File: config.mk
export PLATFORM = asap7
export DESIGN_NAME = bus_arbiter
export DESIGN_NICKNAME = d
export VERILOG_FILES = /design/src/rtl/bus_arbiter.sv
export SDC_FILE = /design/constraint.sdc
export NUM_CORES = 1
export LEC_CHECK = 0
export BUFFER_PORTS_ARGS = -buffer_cell BUFx4_ASAP7_75t_R
export CAP_MARGIN = 20
export CORE_UTILIZATION = 52
export CORNER = BC
export DETAILED_ROUTE_END_ITERATION = 16
export PLACE_DENSITY = 0.87
export SLEW_MARGIN = 15
export SYNTH_ARGS = -nofsm -noshare
export SYNTH_HDL_FRONTEND = slang
export SYNTH_SLANG_ARGS = --single-unit
File: constraint.sdc
# times in ps, capacitances in fF
create_clock -name clk -period 375 [get_ports clk]
set_clock_uncertainty 5 [all_clocks]
set_input_delay 37.5 -clock clk [delete_from_list [all_inputs] [get_ports clk]]
set_output_delay 37.5 -clock clk [all_outputs]
set_load 1 [all_outputs]
File: src/rtl/bus_arbiter.sv
// Two-master round-robin bus arbiter.
// A granted master's request is latched, placed on the bus for the ACCESS
// phase, and completed by a single DONE cycle. The DONE cycle pulses that
// master's ready and, if the slave never answered, its error flag.
module bus_arbiter #(
  parameter int TIMEOUT = 16
) (
  input  logic        clk,
  input  logic        reset,
  input  logic        m0Req,
  input  logic        m0We,
  input  logic [31:0] m0Addr,
  input  logic [31:0] m0WData,
  output logic        m0Ready,
  output logic [31:0] m0RData,
  output logic        m0Err,
  input  logic        m1Req,
  input  logic        m1We,
  input  logic [31:0] m1Addr,
  input  logic [31:0] m1WData,
  output logic        m1Ready,
  output logic [31:0] m1RData,
  output logic        m1Err,
  output logic        busReq,
  output logic        busWe,
  output logic [31:0] busAddr,
  output logic [31:0] busWData,
  input  logic [31:0] busRData,
  input  logic        busReady,
  output logic        owner
);

  typedef enum logic [1:0] {
    IDLE   = 2'd0,
    ACCESS = 2'd1,
    DONE   = 2'd2
  } state_t;

  state_t      state_r;
  state_t      next_state_s;
  logic        owner_r;
  logic        last_owner_r;
  logic        we_r;
  logic [31:0] addr_r;
  logic [31:0] wdata_r;
  logic [31:0] rdata_r;
  logic        err_r;
  logic [7:0]  cnt_r;

  logic        any_req_s;
  logic        grant_s;
  logic        timeout_s;

  // Round-robin winner: under contention the master that did not own the
  // bus last time wins; a lone requester always wins.
  always_comb begin
    any_req_s = m0Req | m1Req;
    timeout_s = (cnt_r == 8'(TIMEOUT - 1));
    if (m0Req && m1Req) begin
      grant_s = ~last_owner_r;
    end else if (m1Req) begin
      grant_s = 1'b1;
    end else begin
      grant_s = 1'b0;
    end
  end

  // State register.
  always_ff @(posedge clk) begin
    if (reset) begin
      state_r <= IDLE;
    end else begin
      state_r <= next_state_s;
    end
  end

  // Next-state logic; busReady only matters while in ACCESS.
  always_comb begin
    next_state_s = state_r;
    case (state_r)
      IDLE: begin
        if (any_req_s) begin
          next_state_s = ACCESS;
        end else begin
          next_state_s = IDLE;
        end
      end
      ACCESS: begin
        if (busReady || timeout_s) begin
          next_state_s = DONE;
        end else begin
          next_state_s = ACCESS;
        end
      end
      DONE:    next_state_s = IDLE;
      default: next_state_s = IDLE;
    endcase
  end

  // Request latching, wait counter, read-data capture and error flag.
  always_ff @(posedge clk) begin
    if (reset) begin
      owner_r      <= 1'b0;
      last_owner_r <= 1'b1;
      we_r         <= 1'b0;
      addr_r       <= 32'd0;
      wdata_r      <= 32'd0;
      rdata_r      <= 32'd0;
      err_r        <= 1'b0;
      cnt_r        <= 8'd0;
    end else begin
      case (state_r)
        IDLE: begin
          if (any_req_s) begin
            owner_r <= grant_s;
            we_r    <= grant_s ? m1We    : m0We;
            addr_r  <= grant_s ? m1Addr  : m0Addr;
            wdata_r <= grant_s ? m1WData : m0WData;
            cnt_r   <= 8'd0;
          end
        end
        ACCESS: begin
          if (busReady) begin
            rdata_r      <= busRData;
            err_r        <= 1'b0;
            last_owner_r <= owner_r;
          end else if (timeout_s) begin
            rdata_r      <= 32'd0;
            err_r        <= 1'b1;
            last_owner_r <= owner_r;
          end else begin
            cnt_r <= cnt_r + 8'd1;
          end
        end
        default: begin
          cnt_r <= cnt_r;
        end
      endcase
    end
  end

  // Output decode from registered state; bus address/data simply hold the
  // last latched request outside ACCESS.
  always_comb begin
    busReq   = (state_r == ACCESS);
    busWe    = (state_r == ACCESS) & we_r;
    busAddr  = addr_r;
    busWData = wdata_r;
    m0Ready  = (state_r == DONE) & ~owner_r;
    m1Ready  = (state_r == DONE) &  owner_r;
    m0Err    = (state_r == DONE) & ~owner_r & err_r;
    m1Err    = (state_r == DONE) &  owner_r & err_r;
    m0RData  = rdata_r;
    m1RData  = rdata_r;
    owner    = owner_r;
  end

endmodule

==> impl.org, run 1 <==
** Cells and area
- The repair_antennas step left the layout with diodes totalling 0.
- Fin nets :: 1,094
- Once layout is complete, the utilization of the core stands at 0.7452.
- The area growth from synthesis to layout is 39.26%.
- Fraction of final layout cells sized beyond drive strength 1 :: 0.5483

** Synth
- By area the synthesized netlist is led by DFFHQNx1, OA211x2, BUFx2, NAND2x1, AO21x1.
- Xor and xnor fraction of the mapped netlist area :: 0.001995
- After synthesis, the largest family of logic cells by area is compound AO/OA/AOI/OAI gates.
- Synthesized flop and latch total :: 110
- The number of different library cells used by synthesis comes to 23.
- Main synth FF type :: DFFHQNx1
- The post-synthesis compound-gate area fraction is 0.3362.
- Share of synthesized registers carrying an async set or reset :: 0
- In this run the mean area of a mapped cell was 0.1207 µm².
- Synthesis handed over a netlist of 666 instances.
- The number of nets handed over by synthesis was 833.
- Area share of the largest cell type after synthesis :: 0.3990
- By instance count, the leading cell after synthesis is OA211x2.
- In the synthesized netlist, the cells that appear most often are OA211x2, DFFHQNx1, INVx1, BUFx2, NAND2x1.
- Sequential area share after synthesis :: 0.3990
- For this run, the number of Yosys warnings is 1.
- Cell type contributing the most total cell area after synthesis :: DFFHQNx1
- Of the total synthesized cell area, the portion taken by full adders, half adders and majority gates is 0.
- In this run the cell area of the synthesized design comes to 80.39 µm².
- Synthesized-area fraction occupied by and/or/nand/nor cells :: 0.1179

** Clocking
- Clock tree from TritonCTS :: built
- Maximum clock path buffer count :: 2
- After clock tree synthesis, the clock-pin slew on the worst setup and hold paths is 22 ps.
- Hold-fix buffer count after cts :: 33
- Clk Tree Root Cell :: BUFx4
- Count of clock tree sinks :: 110
- Depth of the CTS H-tree :: 3
- Clock latency of the later-clocked register in the worst-skew pair :: 49 ps
- Counting the buffers created by CTS gives 9.
- Number of gates resized after cts :: 0
- In this run the post-CTS setup repair buffer count came out at 0.

** Die
- Number of top-level pins :: 302
- The initial utilization of the core area, before any placement, comes to 0.5351.
- Die area :: 208.3 µm²
- Standard cell core area :: 150.2 µm²
- In this run the horizontal extent of the chip is 14.43 µm.
- Number of cell rows :: 45
- Height of the die :: 14.43 µm

** Detailed routing
- Routed M2 length :: 716 µm
- 1st-pass router iterations :: 4
- Routed vias/inst :: 7.064
- Summing over every cut layer, the via total after detailed routing is 7,219.
- Wire segments on M3 add up to 973 µm in the final route.
- Wires add up to 2172 µm.
- Antenna-violating nets left :: 0
- In the detailed route, the total length drawn on M4 is 335 µm.
- Post-detailed-route wirelength per cell :: 2.125 µm
- Top metal layer carrying routed signals :: M5
- Number of design-rule violations left by the first detailed-router iteration :: 184
- Drc violations :: 0

** Global route
- Largest net degree at the start of global routing :: 82
- Summed over all layers, the global routing overflow is 0.
- The via count of the first global-routing pass was 6,886.
- The first global-routing pass estimated 3362 µm of wire.
- Global-route total usage across every layer :: 0.1234

** Worst setup path
- Endpoint required time on the critical path :: 410 ps
- Worst Setup End Kind :: flop
- Critical Path Fanout Max :: 68
- The largest individual stage delay along the critical path comes from the cell DFFHQNx1.
- STA classifies the critical path startpoint as a flop.
- In this run the critical register-to-register path is launched from last_owner_r.
- Critical path startpoint :: last_owner_r
- Top cell by count, worst path :: BUFx3
- Critical path cell sequence :: BUFx3 -> OAI21x1 -> BUFx3 -> AO21x1 -> OA211x2
- Critical path type :: flop to flop
- Data arrives at the worst endpoint at 277 ps.
- The largest single stage delay on the critical path is 37 ps.

** Timing
- Setup repair after global routing left no endpoint under its margin.
- Actual slew at the worst max-slew pin :: 194.8 ps
- Final Hold Fails :: 0
- Crit path time final :: 242.4 ps
- Final period util :: 0.6464
- Count of final max-slew check failures :: 0
- Sum of negative setup slack :: 0 ps
- Timing would allow up to 4125 MHz.
- Setup violations, final :: 0
- Worst slew margin relative to its limit :: 0.3914

** Power
- PD cells :: 10,310 nW/µm²
- IR analysis of the VDD net gives a maximum drop of 2850 µV.
- Leakage power :: 72.71 nW

** Hold path
- The worst hold path belongs to the class input pin to flop.
- The startpoint identified for the worst hold timing path is reset.

** Placement
- At the end of routability-driven placement, the weighted congestion stood at 0.5671.
- Input and output buffers added on the ports amount to 301.
- Detailed placement ended at an HPWL of 1641 µm.

** Job
- Max-cap violations :: 0

** Run status
- Run status :: completed
-- final timing paths --
kind / endpoint / slack, ps / depth (start not counted)
worst max-delay path: busAddr[16] / 133 / 5
worst max register to register: busAddr[16] / 133 / 5
worst min register to register: state_r[0] / 42 / 1
worst min-delay path: state_r[1] / 9 / 3
-- cell usage in the layout, fill, tap and decap left out --
cell type,n
OA21x2,3
AND3x1,9
AND2x2,9
BUFx2,34
NOR2x1,4
INVx1,107
OR4x1,3
NAND2x1,69
OR4x2,1
NOR3x1,1
AO21x2,1
OR5x1,2
AO32x1,33
OAI21x1,7
BUFx4,310
XOR2x2,1
OR2x2,1
BUFx24,1
BUFx6f,1
DFFHQNx1,110
OA33x2,1
AOI21x1,1
INVx3,1
BUFx4f,4
BUFx3,7
AO21x1,68
OR3x1,7
INVx2,1
OA211x2,135
-- metrics by stage --
step,setup WS (ps),instance area (µm²),power (mW),hold WS (ps),std cells
floorplan,180.5,80.39,0.7476,28.89,666
global placement,152.9,107.6,0.8925,41.37,973
detailed placement,147.9,107.6,0.8975,41.41,973
CTS,148.8,112.0,1.155,7.527,1022
global route,136.2,112.0,1.184,7.051,1022
finish,132.6,112.0,1.154,9.154,1022
-- state kept, by name (all words and copies together), names as in the netlist --
signal        cells
busAddr          32
busWData         32
m0RData          32
cnt_r             8
state_r           2
err_r             1
last_owner_r      1
owner             1
we_r              1
-- logic make-up after synthesis --
| group | after synthesis |
|---|---|
| flops | 110 |
| buf+inv | 200 |
| xor+xnor | 1 |
| simple gates | 106 |
| compound gates | 249 |
-- report_power, final --
group,internal [mW],switching (mW)
clock network,0.123,0.141
registers,0.498,0.0283
logic,0.223,0.139
-- critical path, delay by kind of cell, from the launching register on --
kind | cells | cell delay (ps)
AOI/OAI and AO/OA | 3 | 72
buffers and inverters | 2 | 69
DFF | 1 | 37
-- layout make-up --
type                            instances  area [µm²]
Fill cell                             706       38.29
Timing Repair Buffer                  342       33.88
Tap cell                               90       2.624
Multi-Input combinational cell        356       36.67
Inverter                              108       4.739
Clock inverter                          1     0.07290
Clock buffer                           15       1.895
Sequential cell                       110       32.08
-- metal layers --
metal / global-route usage / vias to the layer above
M4: 0.07111 / 136
M2: 0.2513 / 3676
M7: 0 / -
M5: 0.05697 / 0
M3: 0.2306 / 600
M6: 0 / 0
M1: - / 2807
Power figures use the tool's default switching activity.
==> inputs of run 2 (changes only) <==
- ABC_AREA: default -> 1
- CORE_UTILIZATION: 52 -> 45
- PLACE_DENSITY: 0.87 -> 0.79
- clock period: 375 -> 210 ps (I/O delays scaled with it)
==> run 2 against run 1 <==
- final cell count is 41% higher
- non-clock buffer count is 254 higher
- critical path depth is 3 higher
- synthesized cell count is 21% higher
- critical endpoint is now busAddr[13]
- core utilization is 0.89 points lower
- largest cell class is now non-clock buffers
- sequential power is 77% higher
- routed wire length is 16% higher
- sequential share of layout area is 6.1 points lower
- first-iteration DRC count is 35% lower
- worst setup slack worse by 130 ps
==> impl.org, run 2 <==
** Clocking
- The clock reaches the later pin of the worst-skew pair after 50 ps.
- Clock tree synthesis selected as its root buffer the cell BUFx4.
- The longest clock path from root to sink contains 2 buffers.
- Count of clock tree sinks :: 110
- Depth of the CTS H-tree :: 3
- Counting the buffers created by CTS gives 9.
- Clock-pin slew reported for the worst setup and hold paths after clock tree synthesis :: 25 ps
- TritonCTS built the clock tree.

** Synth
- Most instantiated cells after synthesis :: INVx1, AOI21x1, DFFHQNx1, NAND2x1, AO21x1
- Share of synthesized registers carrying an async set or reset :: 0
- Avg Inst Size Synth :: 0.1110 µm²
- Cell type contributing the most total cell area after synthesis :: DFFHQNx1
- Sequential area share after synthesis :: 0.3580
- Syn. warnings :: 1
- Of the post-synthesis cell area, the dominant cell type holds 0.3580.
- Cell types with the largest area share after synthesis :: DFFHQNx1, AOI21x1, NAND2x1, AO21x1, INVx1
- In this run, distinct cell masters in the synthesized netlist total 20.
- Count leader, synth :: INVx1
- Synthesized flop and latch total :: 110
- Main synth FF type :: DFFHQNx1
- After synthesis the cells add up to 89.61 µm².
- Synthesis produced a netlist with a net count of 974.
- In the synthesized netlist, the number of instances is 807.

** Timing
- Hold timing on the final database bottoms out at a slack of 4.526 ps.
- Final period util :: 0.9914
- Setup violations, final :: 0
- Static timing analysis puts the maximum clock frequency at 4803 MHz.
- Count of final max-slew check failures :: 0
- Worst slew margin relative to its limit :: 0.7779
- The clock period could shrink to 208.2 ps.
- The number of hold violations in the final report was 0.
- Actual slew at the worst max-slew pin :: 71.06 ps

** Detailed routing
- Antenna-violating nets left :: 0
- Using the TritonRoute via totals, the vias-per-cell ratio works out to 5.924.
- 1st-pass router iterations :: 4
- Detailed-route via count :: 8,525
- Total Routed Length :: 2510 µm
- After detailed routing, the average wire length per cell comes to 1.744 µm.
- For this block, the initial DRC count from the detailed router was 120.
- Drc violations :: 0

** Worst setup path
- STA classifies the critical path endpoint as a flop.
- Critical path type :: flop to flop
- STA puts the critical path data required time at 248 ps.
- The worst setup path is launched from a flop.
- For the worst setup path, the data arrival time is 246 ps.
- Critical Path Fanout Max :: 41

** Run status
- Run status :: completed

** Global route
- Via count of the first global-routing pass :: 8,349
- Global route overflow :: 0
- Largest net degree at the start of global routing :: 66
- The first global-routing pass estimated 3911 µm of wire.
- Across every metal layer, demand over resource in global routing totals 0.1140.

** Power
- Total power draw :: 2.364 mW
- PD cells :: 16,610 nW/µm²
- IR analysis of the VDD net gives a maximum drop of 5200 µV.
- Leakage power :: 87.82 nW

** Placement
- Detailed-placement wirelength estimate :: 1659 µm
- Routability cong. :: 0.5533
- The count of buffers added on input and output ports is 301.
- Including well taps, the total number of placed cells is 1,144.

** Cells and area
- The final layout contains 1,499 nets.
- Synthesis-to-layout area growth :: 58.85%
- Leading cell type in the layout, fill and taps excluded :: BUFx4
- Total inserted antenna cells :: 0
- Final cell count without fillers :: 1,439
- Most frequent cells in the layout :: BUFx4, BUFx2, INVx1, AOI21x1, DFFHQNx1
- Fraction of final layout cells sized beyond drive strength 1 :: 0.5213

** Die
- The floorplan has 51 rows.
- After floorplanning, the core was sized to cover 193.3 µm².
- Measured along the y axis, the die boundary spans 16.11 µm.
- Number of top-level pins :: 302
- For this configuration, the core starts out at a cell density of 0.4635.
- The die covers 259.6 µm².
- The die is 16.11 µm wide.

** Hold path
- In this run the worst hold path is classified as input pin to flop.

** Job
- Max-cap violations :: 0
==> run 2: changes by cell type in the layout (fill, tap and decap cells not counted), moves of 39 or more <==
cell	delta
BUFx2	+227
OA211x2	-135
AOI21x1	+109
INVx1	+73
OA21x2	+65
NAND2x1	+39
==> run 2: cell type report <==
class,count,area (µm²)
clock buffers,13,2.027
clock inverters,3,0.2187
fillers,850,50.99
inverters,182,7.990
multi-input cells,433,43.19
flip-flops and latches,110,32.09
well taps,102,2.974
repair buffers,596,53.86
==> run 2: cells by family after synthesis <==
| logic type | after synthesis | share of synthesized area |
|---|---|---|
| xor+xnor | 1 | 0.001790 |
| buf+inv | 264 | 0.1614 |
| simple gates | 147 | 0.1508 |
| flops | 110 | 0.3580 |
| compound gates | 285 | 0.3280 |
==> run 2: worst max-delay path, cell delays in order, from the launching register on <==
cell      delay (ps)
DFFHQNx2          50
BUFx6f            15
NAND2x2            7
NOR2x2            16
INVx2             17
BUFx10            25
AO21x1            26
AOI21x1           10
BUFx2             14
==> run 2: worst paths after layout <==
kind                                    from           end  slack, ps  depth (start not counted)
worst max-delay path              state_r[1]   busAddr[13]          2                          8
worst max register to register    state_r[1]   busAddr[13]          2                          8
worst min-delay path               m0Addr[3]    busAddr[3]          5                          5
worst min register to register  last_owner_r  last_owner_r         41                          3
==> run 2: metrics by stage <==
stage	utilization	cell area, µm²	setup WS [ps]	TNS, ps
2_1_floorplan	-	89.61	29.51	0
3_3_place_gp	0.6149	118.9	26.73	0
3_5_place_dp	0.6149	118.9	24.70	0
4_1_cts	0.7152	138.3	0.2817	0
5_1_grt	0.7363	142.3	-0.9985	-2.179
6_report	0.7363	142.3	1.814	0
==> run 2: power by group <==
group | switching, mW | internal (mW) | total (mW)
Clock | 0.279 | 0.260 | 0.539
Combinational | 0.369 | 0.523 | 0.892
Sequential | 0.0436 | 0.889 | 0.933
==> run 2: routing by layer <==
layer / GRT usage / vias up / routed length (µm)
M7: 0 / - / 0
M6: 0 / 0 / 0
M5: 0.05136 / 2 / 168
M4: 0.07005 / 162 / 401
M3: 0.2092 / 576 / 1119
M2: 0.2331 / 4278 / 820
M1: - / 3507 / -
==> run 2: timing repair <==
action / CTS / global route
resized for setup: 2 / 10
endpoints found under the setup margin: 2 / 46
endpoints found under the hold margin: 101 / 16
hold buffers: 233 / 28
setup buffers: 1 / 16
gates cloned: 0 / 1
pin swaps: 0 / 2
==> inputs of run 3 (changes only) <==
- ABC_AREA: 1 -> default
- CORE_UTILIZATION: 45 -> 44
==> run 3 against run 2 <==
- the run now ends with setup timing unresolved
- worst setup slack got worse by 3.8 ps
- hold slack got worse by 2.4 ps
- clock power rose by 4.1%
- first-iteration DRC count rose to 2.9 times the previous value
- sequential share of layout area is 4.3 points higher
- register-to-register slack worse by 4 ps
- count of clock-buffer cells in the layout fell by 2
- cell area down 16%
- combinational power decreased by 23%
- total power decreased by 7.6%
- sequential power rose by 0.6%
- largest cell class unchanged
- critical endpoint is now busWData[26]
- critical path type unchanged
==> impl.org, run 3 (synthesis results as in run 1) <==
** Cells and area
- The count of cells in the finished layout, fillers not included, comes to 1,113.
- Compared with the post-synthesis result, the final layout area differs by 48.86%.
- Fraction of final layout cells sized beyond drive strength 1 :: 0.5872
- Total inserted antenna cells :: 0
- After the last flow step, the layout net total stands at 1,177.
- Leaving out fill and tap cells, the most frequent cell in the layout is BUFx4.
- Most frequent cells in the layout :: BUFx4, OA211x2, DFFHQNx1, INVx1, BUFx2

** Clocking
- The later pin in the worst-skew pair is clocked with a latency of 50 ps.
- Depth of the CTS H-tree :: 3
- Clock-pin slew reported for the worst setup and hold paths after clock tree synthesis :: 26 ps
- For this design, the sink count on the clock tree is 110.
- The tree is rooted in a BUFx4.
- Buffers inserted during clock tree synthesis total 9.
- Maximum clock path buffer count :: 2
- TritonCTS built the clock tree.

** Job
- The tool flagged a number of max-cap violations equal to 0.

** Timing
- Count of final max-slew check failures :: 0
- Smallest setup slack after layout :: -1.994 ps
- Unrepaired setup endpoints after global routing :: false
- Final Hold Fails :: 0
- For the finished layout, the period the worst path requires is 212.0 ps.
- Worst slew margin relative to its limit :: 0.7301
- Actual slew at the worst max-slew pin :: 86.37 ps
- Static timing analysis puts the maximum clock frequency at 4717 MHz.
- Setup violations remaining at the end of the flow were counted as 2.
- In the finished design, the share of the clock period the worst path needs comes to 1.009.

** Detailed routing
- The detail route stage leaves a number of antenna-violating nets equal to 0.
- Drc violations :: 0
- The detailed router finished its first iteration with 346 violations.
- The routed design uses 336 µm of M4 wire.
- For this run, the detailed router's first-pass iteration total came to 4.
- The detailed router placed 7,652 vias in this run.
- Post-detailed-route wirelength per cell :: 2.129 µm
- For this block, wires on M2 add up to 804 µm.
- Total Routed Length :: 2370 µm
- Amount of wire on M3 after detailed routing :: 1091 µm
- Using the TritonRoute via totals, the vias-per-cell ratio works out to 6.875.

** Placement
- Detailed-placement wirelength estimate :: 1669 µm
- Routability cong. :: 0.5762
- During placement, the flow inserted port buffers numbering 301.
- Setup WS pre-CTS :: 8.274 ps
- Total placed cells including tap cells :: 996

** Hold path
- Cell depth of the worst hold path :: 3
- The startpoint identified for the worst hold timing path is m0WData[16].
- The min-delay analysis places its worst path in the category input pin to flop.
- Terminating pin of the worst hold path :: busWData[16]

** Worst setup path
- R2R Path End :: busWData[26]
- Endpoint required time on the critical path :: 247 ps
- Critical Path AT :: 249 ps
- The startpoint identified for the worst register-to-register timing path is state_r[1].
- Worst Setup End Kind :: flop
- Of all nets on the critical path, the largest fanout is 38.
- Setup slack on the worst reg-to-reg path comes out at -2 ps.
- STA classifies the critical path startpoint as a flop.
- The worst register-to-register path has a depth of 6.
- Critical path type :: flop to flop

** Power
- Total power draw :: 2.185 mW
- VDD sags by at most 7977 µV.
- Power spread over the standard cell area amounts to 18,260 nW/µm².
- In this run the static leakage power is 78.27 nW.

** Die
- The floorplan step set the die width to 15.52 µm.
- In this run the vertical extent of the chip is 15.52 µm.
- Standard cell core area :: 177.9 µm²
- Number of top-level pins :: 302
- Die area :: 240.8 µm²
- The floorplan has 49 rows.
- The initial utilization of the core area, before any placement, comes to 0.4519.

** Run status
- Failing checks :: setup timing
- Run status :: finished with violations

** Global route
- The first global-routing pass estimated 3638 µm of wire.
- Global-route total usage across every layer :: 0.1164
- Global route overflow :: 0
- Entering global routing, the biggest net connects 41 pins.
- Via count of the first global-routing pass :: 7,134
-- run 3: cell types whose count changed in the layout (fill, tap and decap cells not counted), sizes merged, moves of 32 or more --
cell   delta
BUF     -173
OA211   +135
AOI21   -109
INV      -74
OA21     -65
NAND2    -43
AO32     +32
-- run 3: power breakdown --
part           switching, mW  internal [mW]  total, mW  leakage, nW
sequential            0.0487          0.890      0.939         17.8
clock                  0.306          0.255      0.561         2.11
combinational          0.262          0.423      0.685         58.4
total                  0.616           1.57       2.18         78.3
-- run 3: area by class of cell --
class / instances / area [µm²]
multi-input cells: 356 / 36.67
flip-flops and latches: 110 / 32.09
repair buffers: 425 / 40.52
well taps: 98 / 2.858
fillers: 828 / 58.22
inverters: 108 / 4.768
clock inverters: 5 / 0.9769
clock buffers: 11 / 1.793
-- run 3: through the flow --
stage,utilization,hold WS (ps),cell area (µm²),setup TNS (ps)
after detailed placement,0.6154,34.30,109.5,0
final,0.6727,2.156,119.7,-3.393
after global routing,0.6727,-0.1440,119.7,0
after floorplan,-,12.39,80.39,0
after CTS,0.6655,0.01257,118.4,0
after global placement,0.6154,34.10,109.5,0
-- run 3: critical path, stage by stage (launching register included) --
cell and delay, ps:
DFFHQNx2 53, BUFx3 17, AND2x2 17, OAI21x1 19, BUFx6f 24, NAND2x1 20, OA211x2 22
-- run 3: timing repair --
item	4_1_cts	5_1_grt
setup buffers	0	1
hold buffers	84	16
hold endpoints to repair	52	16
endpoints found under the setup margin	2	2
pin swaps	0	0
gates resized for setup	1	2
-- run 3: how the worst max path moves through the flow --
stage                from  cells past startpoint           end  slack [ps]
2_1_floorplan    cnt_r[0]                      5   m0RData[23]          16
3_3_place_gp     cnt_r[3]                      4    m0RData[5]          11
3_5_place_dp     cnt_r[3]                      4    m0RData[1]           8
4_1_cts        state_r[1]                      4         m0Err           3
5_1_grt        state_r[1]                      4         m0Err           1
6_report       state_r[1]                      6  busWData[26]          -2
-- run 3: layer usage --
metal	track usage	part of all wire	up-vias
M7	0	0	-
M6	0	0	0
M5	0.04572	0.058	0
M4	0.06347	0.14	140
M3	0.2201	0.46	608
M2	0.2429	0.34	3931
M1	-	-	2973
